### config.mk
export PLATFORM = ihp-sg13g2
export DESIGN_NAME = reset_sequencer
export DESIGN_NICKNAME = d
export VERILOG_FILES = /design/src/rtl/reset_seq_pkg.sv /design/src/rtl/reset_sequencer_stagger.sv /design/src/rtl/reset_sequencer.sv
export SDC_FILE = /design/constraint.sdc
export NUM_CORES = 1
export LEC_CHECK = 0
export ABC_AREA = 1
export BUFFER_PORTS_ARGS = -buffer_cell sg13g2_buf_2
export CAP_MARGIN = 20
export CORE_MARGIN = 20
export CORE_UTILIZATION = 35
export CTS_BUF_LIST = sg13g2_buf_4 sg13g2_buf_8
export DETAILED_ROUTE_END_ITERATION = 6
export PLACE_DENSITY = 0.52
export SYNTH_ARGS = -nofsm -noshare
export SYNTH_HDL_FRONTEND = slang
export SYNTH_SLANG_ARGS = --single-unit
### constraint.sdc
create_clock -name clk -period 2.1 [get_ports clk]
set_input_delay 0.105 -clock clk [delete_from_list [all_inputs] [get_ports clk]]
set_output_delay 0.105 -clock clk [all_outputs]
set_load 0.03 [all_outputs]
### src/rtl/reset_seq_pkg.sv
// Shared types for the reset sequencer: FSM state encoding and its width.
package reset_seq_pkg;

    localparam int unsigned STATE_W = 3;

    typedef enum logic [STATE_W-1:0] {
        StHold    = 3'd0,
        StRelease = 3'd1,
        StRun     = 3'd2,
        StDone    = 3'd3
    } seq_state_t;

endpackage

### src/rtl/reset_sequencer_stagger.sv
// Combinational release decoder: which domains come out of reset on the current edge.
module stagger_release
    import reset_seq_pkg::*;
#(
    parameter int unsigned NUM_DOMAINS    = 4,
    parameter int unsigned STAGGER_CYCLES = 2,
    parameter int unsigned STAG_W         = 3
) (
    input  logic                   i_start,
    input  logic                   i_en,
    input  logic [STAG_W-1:0]      i_cnt,
    output logic [NUM_DOMAINS-1:0] o_release,
    output logic                   o_last
);

    always_comb begin
        o_release = '0;
        for (int i = 0; i < NUM_DOMAINS; i++) begin
            // i_cnt is the stagger count after this edge, i.e. edges since domain 0 rose
            if (i_start) begin
                o_release[i] = (i == 0) || (STAGGER_CYCLES == 0);
            end else if (i_en) begin
                o_release[i] = (32'(i_cnt) >= STAGGER_CYCLES * 32'(i));
            end
        end
    end

    assign o_last = o_release[NUM_DOMAINS-1];

endmodule

### src/rtl/reset_sequencer.sv
// Reset/run controller: hold, staggered domain release, run-cycle counting and completion.
module reset_sequencer
    import reset_seq_pkg::*;
#(
    parameter int unsigned NUM_DOMAINS    = 4,
    parameter int unsigned HOLD_CYCLES    = 3,
    parameter int unsigned STAGGER_CYCLES = 2,
    parameter int unsigned CNT_W          = 16,
    parameter int unsigned RUN_LIMIT      = 100
) (
    input  logic                   clk,
    input  logic                   nrst,
    input  logic                   sw_rst_req,
    input  logic                   halt_i,
    output logic [NUM_DOMAINS-1:0] domain_nrst_o,
    output logic                   run_o,
    output logic                   done_o,
    output logic                   timeout_o,
    output logic [CNT_W-1:0]       cycle_count_o,
    output logic [STATE_W-1:0]     state_o
);

    localparam int unsigned STAG_MAX = STAGGER_CYCLES * (NUM_DOMAINS - 1);
    localparam int unsigned STAG_W   = (STAG_MAX < 2) ? 1 : $clog2(STAG_MAX + 1);
    localparam int unsigned HOLD_W   = (HOLD_CYCLES < 2) ? 1 : $clog2(HOLD_CYCLES + 1);
    localparam int unsigned LIMIT_M1 = (RUN_LIMIT == 0) ? 0 : RUN_LIMIT - 1;

    seq_state_t             r_state, w_state_d;
    logic [HOLD_W-1:0]      r_hold_cnt, w_hold_cnt_d;
    logic [STAG_W-1:0]      r_stag_cnt, w_stag_cnt_d;
    logic [NUM_DOMAINS-1:0] r_dom, w_dom_d;
    logic [CNT_W-1:0]       r_count, w_count_d;
    logic                   r_timeout, w_timeout_d;

    logic                   w_hold_exit;
    logic [STAG_W-1:0]      w_stag_inc;
    logic [NUM_DOMAINS-1:0] w_release;
    logic                   w_last;

    assign w_hold_exit = (r_state == StHold) && (r_hold_cnt == HOLD_W'(HOLD_CYCLES - 1));
    assign w_stag_inc  = r_stag_cnt + STAG_W'(1);

    stagger_release #(
        .NUM_DOMAINS    (NUM_DOMAINS),
        .STAGGER_CYCLES (STAGGER_CYCLES),
        .STAG_W         (STAG_W)
    ) u_stagger (
        .i_start   (w_hold_exit),
        .i_en      (r_state == StRelease),
        .i_cnt     (w_stag_inc),
        .o_release (w_release),
        .o_last    (w_last)
    );

    always_comb begin
        w_state_d    = r_state;
        w_hold_cnt_d = r_hold_cnt;
        w_stag_cnt_d = r_stag_cnt;
        w_dom_d      = r_dom;
        w_count_d    = r_count;
        w_timeout_d  = r_timeout;
        if (sw_rst_req) begin
            w_state_d    = StHold;
            w_hold_cnt_d = '0;
            w_stag_cnt_d = '0;
            w_dom_d      = '0;
            w_count_d    = '0;
            w_timeout_d  = 1'b0;
        end else begin
            unique case (r_state)
                StHold: begin
                    if (w_hold_exit) begin
                        w_dom_d      = r_dom | w_release;
                        w_stag_cnt_d = '0;
                        w_state_d    = w_last ? StRun : StRelease;
                    end else begin
                        w_hold_cnt_d = r_hold_cnt + HOLD_W'(1);
                    end
                end
                StRelease: begin
                    w_stag_cnt_d = w_stag_inc;
                    w_dom_d      = r_dom | w_release;
                    if (w_last) w_state_d = StRun;
                end
                StRun: begin
                    // halt has priority over the limit and freezes the pre-edge count
                    if (halt_i) begin
                        w_state_d = StDone;
                    end else if (RUN_LIMIT != 0 && r_count == CNT_W'(LIMIT_M1)) begin
                        w_state_d   = StDone;
                        w_timeout_d = 1'b1;
                        w_count_d   = CNT_W'(RUN_LIMIT);
                    end else if (r_count != '1) begin
                        w_count_d = r_count + CNT_W'(1);
                    end
                end
                StDone: ;
                default: w_state_d = StHold;
            endcase
        end
    end

    always_ff @(posedge clk or negedge nrst) begin
        if (!nrst) begin
            r_state    <= StHold;
            r_hold_cnt <= '0;
            r_stag_cnt <= '0;
            r_dom      <= '0;
            r_count    <= '0;
            r_timeout  <= 1'b0;
        end else begin
            r_state    <= w_state_d;
            r_hold_cnt <= w_hold_cnt_d;
            r_stag_cnt <= w_stag_cnt_d;
            r_dom      <= w_dom_d;
            r_count    <= w_count_d;
            r_timeout  <= w_timeout_d;
        end
    end

    assign domain_nrst_o = r_dom;
    assign run_o         = (r_state == StRun);
    assign done_o        = (r_state == StDone);
    assign timeout_o     = r_timeout;
    assign cycle_count_o = r_count;
    assign state_o       = r_state;

endmodule

==> results of run 1 <==
[critical path, cell delays in order, from the launching register on]
cell	delay, ns
dfrbpq_1	0.24
nand2_2	0.10
nor3_2	0.14
nand4_1	0.22
nor3_2	0.21
nand3_1	0.17
nor3_2	0.13
nand3_1	0.12
nand2_1	0.06
nand2_2	0.10
buf_1	0.17
nand2_2	0.05
nand2_2	0.04
[routing by layer]
layer | vias up | share of wire (%)
Metal5 | - | 0.039
Metal4 | 2 | 0.92
Metal3 | 13 | 47
Metal2 | 584 | 52
Metal1 | 765 | -
[cell type report]
type,instances,share of cell area [%]
Clock buffer,5,2.24
Inverter,29,4.88
Multi-Input combinational cell,148,39.8
Sequential cell,28,42.4
Tie cell,1,0.224
Timing Repair Buffer,39,10.4
[worst max-delay path by stage]
stage | start | to | slack, ns | depth (start not counted)
detailed placement | cycle_count_o[0] | cycle_count_o[5] | 0.30 | 12
finish | cycle_count_o[0] | cycle_count_o[11] | 0.24 | 12
global route | cycle_count_o[0] | cycle_count_o[13] | 0.07 | 12
floorplan | cycle_count_o[0] | cycle_count_o[10] | 0.48 | 12
CTS | cycle_count_o[0] | cycle_count_o[5] | 0.23 | 12
global placement | cycle_count_o[0] | cycle_count_o[8] | 0.37 | 12
[flip-flops by register name, indices dropped and copies added (netlist names)]
name / count
timeout_o: 1
r_hold_cnt: 2
cycle_count_o: 16
domain_nrst_o: 4
state_o: 2
r_stag_cnt: 3
[layout by cell type, fill, tap and decap left out, drive strengths merged]
master and n:
nand4 3, dfrbpq 28, nor4 2, nor2b 1
nand3 6, nor3 25, nor2 27, inv 29
a21oi 4, o21ai 6, nand2 72, buf 44
a21o 1, tielo 1, nand2b 1
[synth_stat cells, drive strengths merged]
master | instances | area share (%)
nand2 | 72 | 21
inv | 29 | 5.4
dfrbpq | 28 | 47
nor2 | 27 | 6.8
nor3 | 25 | 8.8
buf | 6 | 2.6
nand3 | 6 | 1.9
o21ai | 6 | 1.9
a21oi | 4 | 1.3
nand4 | 3 | 1.1
nor4 | 2 | 0.75
a21o | 1 | 0.44
nand2b | 1 | 0.31
nor2b | 1 | 0.31
tielo | 1 | 0.25
[kinds of logic (layout without fill, tap and decap cells)]
group / count (synthesis) / count (layout) / synth area share [%]
buffers and inverters: 35 / 73 / 8.07
other: 1 / 1 / 0.250
AO/OA/AOI/OAI: 11 / 11 / 3.56
flip-flops: 28 / 28 / 47.3
AND/OR/NAND/NOR: 137 / 137 / 40.8
[metrics by stage]
stage	setup WS, ns	cell area, µm²
finish	0.241	3230
global route	0.0672	3230
CTS	0.234	3230
detailed placement	0.297	3160
global placement	0.367	3160
floorplan	0.481	2900
[power by group]
group          internal, mW  switching (mW)
clock                0.0882           0.111
sequential            0.761          0.0182
combinational        0.0429          0.0902
==> impl_metrics.ini, run 1 <==
[status]
status = completed

[timing]
rsz0062_at_grt = no
skew_ns = 0.00175
hold_viol = 0
setup_tns_ns = 0
setup_viol = 0
max_freq_mhz = 538
drv_fanout = 0
max_slew_margin_pct = 90.9
min_period_ns = 1.86
hold_slack_ns = 0.120
tightestPinTransition_ns = 0.228
drv_slew = 0
min_period_over_period_pct = 88.5

[drt]
drc = 0
dr.first_iter.drc_count = 32
drtPass1Iterations = 4
metal3WireLength_um = 2410
ant_nets = 0
wl_metal2_um = 2640
vias = 1364
routed_wirelength_um = 5100
avgViaCountPerCell = 5.46
wl_metal4_um = 47
avgRoutedWirePerCell_um = 20.4

[global_route]
use_metal4_pct = 0
busiest_layer = Metal2
grt_pass1_vias = 1434
use_metal3_pct = 6.95
metal2_usage_pct = 10.4
track_usage_pct = 4.23
grt_pass1_wl_um = 8350
grt_start_max_net_pins = 9
overflow = 0
antenna_found_initial = 0

[power]
p_leak_nw = 296
cellPowerDensity_nw_per_um2 = 344
worst_ir_drop_vdd_v = 0.00259
total_power_mw = 1.11

[floorplan]
initial_core_util_pct = 36.8
core_area_um2 = 7890
taps = 0
fp-row-count = 23
die_w_um = 131
dieArea_um2 = 17200
io-pin-count = 30
die_y_um = 131

[setup_path]
r2r_cells = 12
end_kind = flop
cp-start-kind = flop
reg2reg_from = cycle_count_o[0]
cp.required_ns = 2.19
path_class = flop to flop
cp_data_arrival_time_ns = 1.95
cp_max_fo = 5
timing.rr.end = cycle_count_o[11]
reg2reg_slack_ns = 0.24

[final_layout]
area_delta_synth_final_pct = 11.4
diodes = 0
final_cells = 250
fin_util_pct = 41.0
multi_input_area_um2 = 1290
drive_gt1_share_pct = 24.4
nNetsFinal = 256
seq_area_um2 = 1370
nFillCells = 533

[clocking]
tritoncts = done
clock-sinks = 28
clk_latency_ns = 0.20
cts_buffer_depth = 2
cts_hold_buffers = 0
cts-root-buf = buf_4
h-tree-depth = 2
cts_buffers = 5
cts_setup_buffers = 0
cts.clk_slew.worst_paths_ns = 0.05
post_cts_resize_count = 0

[yosys]
ys_warn_count = 1
synth_nets = 216
yosys.cell_types.count = 18
seq_area_frac_synth_pct = 47.3
ys_ff_latch = 28
syn_avg_cell_area_um2 = 13.7
synth_area_um2 = 2900
syn_inst = 212

[placed_design]
gp_congestion = 0.480
dp_hpwl_um = 4040
dp_cells = 245
io_buffers = 28

[job]
maxCapViolations = 0

[min_path]
hp-class = primary input to async pin
Power figures use the tool's default switching activity.
==> inputs of run 2 (changes only) <==
- CORE_ASPECT_RATIO: unset -> 1.1
==> impl_metrics.ini, run 2 (synthesized netlist as in run 1, its figures left out) <==
[setup_path]
cp_max_fo = 8
cp_data_arrival_time_ns = 1.88
r2r_cells = 12
end_kind = flop
crit_path_max_incr_delay_ns = 0.24
crit_start = cycle_count_o[0]
timing.critical_path.cells = nand2_2 > nor3_2 > nand4_1 > nor3_2 > nand3_1 > nor3_2 > nand3_1 > nand2_1 > nand2_2 > buf_1 > nand2_1 > nand2_1
cp-start-kind = flop
reg2reg_from = cycle_count_o[0]
reg2reg_slack_ns = 0.31
cp.required_ns = 2.18
path_class = flop to flop
cp_slowest_cell = dfrbpq_1

[drt]
avgViaCountPerCell = 5.60
ant_nets = 0
dr.first_iter.drc_count = 56
wl_metal4_um = 60
drtPass1Iterations = 4
drc = 0
vias = 1399
metal3WireLength_um = 2370
avgRoutedWirePerCell_um = 21.1
wl_metal2_um = 2850
routed_wirelength_um = 5290

[clocking]
cts_buffers = 5
cts.clk_slew.worst_paths_ns = 0.05
cts_hold_buffers = 0
post_cts_resize_count = 0
cts_setup_buffers = 0
cts-root-buf = buf_4
clk_latency_ns = 0.20
clock-sinks = 28
h-tree-depth = 2
tritoncts = done
cts_buffer_depth = 2

[timing]
tightestPinTransition_ns = 0.233
hold_viol = 0
drv_fanout = 0
setup_viol = 0
max_slew_margin_pct = 90.7
min_period_over_period_pct = 85.4
drv_slew = 0
rsz0062_at_grt = no
min_period_ns = 1.79
skew_ns = 0.00723
max_freq_mhz = 557
setup_tns_ns = 0

[floorplan]
core_area_um2 = 7840
initial_core_util_pct = 37.0
taps = 0
die_w_um = 127
io-pin-count = 30
dieArea_um2 = 17200
die_y_um = 135
fp-row-count = 24

[global_route]
antenna_found_initial = 0
grt_start_max_net_pins = 9
overflow = 0
grt_pass1_wl_um = 8540
grt_pass1_vias = 1482
track_usage_pct = 4.43

[final_layout]
diodes = 0
final_area_um2 = 3230
nNetsFinal = 256
largest_reg_flops = 16
area_delta_synth_final_pct = 11.4
most-common-layout-cells = nand2_1, inv_1, dfrbpq_1, buf_2, nor2_1
final_common_cell = nand2_1
nFillCells = 536
drive_gt1_share_pct = 24.0

[min_path]
hp-class = primary input to flop
holdPathStages = 2
hp-start = sw_rst_req

[placed_design]
dp_hpwl_um = 4180
dpl_cell_area_um2 = 3160
gp_congestion = 0.476
io_buffers = 28

[job]
maxCapViolations = 0

[power]
p_leak_nw = 294
cellPowerDensity_nw_per_um2 = 347
worst_ir_drop_vdd_v = 0.00272

[status]
status = completed
## run 2: final timing paths
check | to
min reg2reg | domain_nrst_o[0]
min in group asynchronous | cycle_count_o[9]
max | cycle_count_o[7]
min | domain_nrst_o[2]
max in group asynchronous | state_o[1]
max reg2reg | cycle_count_o[7]
## run 2: final cells by class
class | count | area [µm²] | area share, %
flip-flops and latches | 28 | 1370 | 42.4
inverters | 29 | 158 | 4.88
repair buffers | 39 | 334 | 10.3
multi-input cells | 148 | 1290 | 39.9
tie cells | 1 | 7.26 | 0.225
clock buffers | 5 | 72.6 | 2.25
## run 2: routing by layer
metal	global-route usage [%]	part of all wire, %
Metal2	10.6	54
Metal3	7.52	45
Metal4	0	1.1
Metal5	0	0
## run 2: report_power, final
group          switching (mW)  internal (mW)
Sequential             0.0184          0.760
Combinational          0.0923         0.0426
Clock                   0.118         0.0885
## run 2: worst max-delay path: cells and delay by family, from the launching register on
kind | cells | cell delay, ns
flops | 1 | 0.24
buf+inv | 1 | 0.18
simple gates | 11 | 1.27
## run 2: stage by stage
step	instances	worst slack [ns]	util [%]	power, mW	hold slack, ns
floorplan	212	0.481	-	0.881	0.202
global placement	245	0.336	40.3	0.927	0.273
detailed placement	245	0.294	40.3	0.928	0.277
CTS	250	0.278	41.2	1.13	0.0612
global route	250	0.0867	41.2	1.17	0.0664
finish	250	0.306	41.2	1.12	0.0683
==> inputs of run 3 (changes only) <==
- BUFFER_PORTS_ARGS: -buffer_cell sg13g2_buf_2 -> unset
- CELL_PAD_IN_SITES_DETAIL_PLACEMENT: unset -> 1
- CELL_PAD_IN_SITES_GLOBAL_PLACEMENT: unset -> 1
- CORE_MARGIN: 20 -> unset
- DONT_BUFFER_PORTS: unset -> 1
- PLACE_DENSITY: 0.52 -> 0.6
==> impl_metrics.ini, run 3 (synthesized netlist as in run 1, its figures left out) <==
[status]
status = completed

[power]
p_switching_mw = 0.213
combPwrFrac_pct = 10.1
worst_ir_drop_vdd_v = 0.00305
pwr-share-seq_pct = 71.7
p_leak_nw = 288
internal_power_mw = 0.883
cellPowerDensity_nw_per_um2 = 364
swShare_pct = 19.4
clkPwrFrac_pct = 18.1

[timing]
skew_ns = 0.00256
drv_slew = 0
min_period_over_period_pct = 88.3
tightestPinTransition_ns = 0.290
rsz0062_at_grt = no
drv_fanout = 0
max_freq_mhz = 540
max_slew_margin_pct = 88.4
setup_tns_ns = 0
setup_viol = 0
min_period_ns = 1.85
hold_viol = 0

[clocking]
cts_buffers = 5
clock-sinks = 28
cts_buffer_depth = 2
cts_setup_buffers = 0
cts.clk_slew.worst_paths_ns = 0.05
tritoncts = done
cts-root-buf = buf_4
h-tree-depth = 2
clk_latency_ns = 0.19

[floorplan]
dieArea_um2 = 15900
initial_core_util_pct = 37.0
core_area_um2 = 7840
io-pin-count = 30
die_w_um = 122
fp-row-count = 24
die_y_um = 130
taps = 0

[setup_path]
path_class = flop to flop
crit_path_max_incr_delay_ns = 0.29
cp-start-kind = flop
critical_path_buf_inv_count = 2
critPathTopFamily = simple AND/OR/NAND/NOR gates
cp_data_arrival_time_ns = 1.94
timing.critical_path.cells = nand2_1 > inv_1 > nand4_1 > nor3_2 > nand3_1 > nor3_2 > nand3_1 > nand2_1 > nand2_2 > buf_2 > nand2_1 > nand2_1
worst_path_most_repeated_cell = nand2_1
cp_slowest_cell = dfrbpq_1
end_kind = flop
cp_max_fo = 8
cp.required_ns = 2.18

[global_route]
grt_pass1_vias = 1427
overflow = 0
grt_start_max_net_pins = 29
antenna_found_initial = 0
track_usage_pct = 4.97
grt_pass1_wl_um = 9050

[final_layout]
nFillCells = 587
multi_input_area_um2 = 1290
drive_gt1_share_pct = 14.8
nNetsFinal = 229
final_cells = 223
most-common-layout-cells = nand2_1, inv_1, dfrbpq_1
fin_util_pct = 38.4
area_delta_synth_final_pct = 3.88
seq_area_um2 = 1370
final_common_cell = nand2_1
largest_reg_flops = 16
diodes = 0

[drt]
avgViaCountPerCell = 5.91
drtPass1Iterations = 4
vias = 1319
routed_wirelength_um = 5580
metal3WireLength_um = 2380
dr.first_iter.drc_count = 83
wl_metal2_um = 3140
ant_nets = 0
wl_metal4_um = 63
drc = 0
avgRoutedWirePerCell_um = 25.0

[placed_design]
gp_congestion = 0.467
io_buffers = 0
dp_cells = 215
dp_hpwl_um = 4150

[min_path]
hp-class = primary input to async pin

[job]
maxCapViolations = 0
[run 3: final timing paths]
check,slack [ns],from,endpoint,cells after the start
max,0.25,cycle_count_o[6],cycle_count_o[7],12
min,0.008,nrst,cycle_count_o[7],0
max reg2reg,0.25,cycle_count_o[6],cycle_count_o[7],12
min reg2reg,0.32,r_hold_cnt[0],r_hold_cnt[0],2
max in group asynchronous,1.54,nrst,cycle_count_o[9],1
min in group clk,0.04,sw_rst_req,cycle_count_o[14],3
[run 3: final cells by class]
class                           instances  area share [%]
Clock buffer                            5            2.41
Inverter                               29            5.24
Multi-Input combinational cell        148            42.7
Sequential cell                        28            45.5
Tie cell                                1           0.241
Timing Repair Buffer                   12            3.85
[run 3: power groups by stage]
stage / logic, mW / clock network, mW / registers, mW
2_1_floorplan: 0.0728 / 0 / 0.808
3_3_place_gp: 0.104 / 0 / 0.797
3_5_place_dp: 0.106 / 0 / 0.798
4_1_cts: 0.109 / 0.212 / 0.787
5_1_grt: 0.126 / 0.228 / 0.788
6_report: 0.111 / 0.199 / 0.786
[run 3: routing by layer]
metal	global-route usage, %	vias to the layer above	part of all wire, %
Metal5	0	-	0
Metal1	-	703	-
Metal4	0.141	0	1.1
Metal2	12.3	608	56
Metal3	7.83	8	43
[run 3: stage by stage]
stage          instance area [µm²]  setup WS, ns  total power, mW  hold WS, ns
2_1_floorplan                 2900         0.481            0.881        0.202
3_3_place_gp                  2890         0.286            0.901        0.170
3_5_place_dp                  2890         0.179            0.904        0.172
4_1_cts                       2980         0.156             1.11     0.000538
5_1_grt                       3010        0.0251             1.14      0.00515
6_report                      3010         0.247             1.10      0.00777
[run 3: timing repair]
item | 4_1_cts | 5_1_grt
resized for setup | 0 | 1
hold endpoints to repair | 6 | 7
hold buffers | 1 | 2
setup endpoints to repair | 0 | 8
[run 3: worst register-to-register path: stages, from the launching register on]
cell,delay [ns]
dfrbpq_1,0.29
nand2_1,0.13
inv_1,0.05
nand4_1,0.19
nor3_2,0.19
nand3_1,0.16
nor3_2,0.13
nand3_1,0.13
nand2_1,0.07
nand2_2,0.13
buf_2,0.17
nand2_1,0.05
nand2_1,0.05
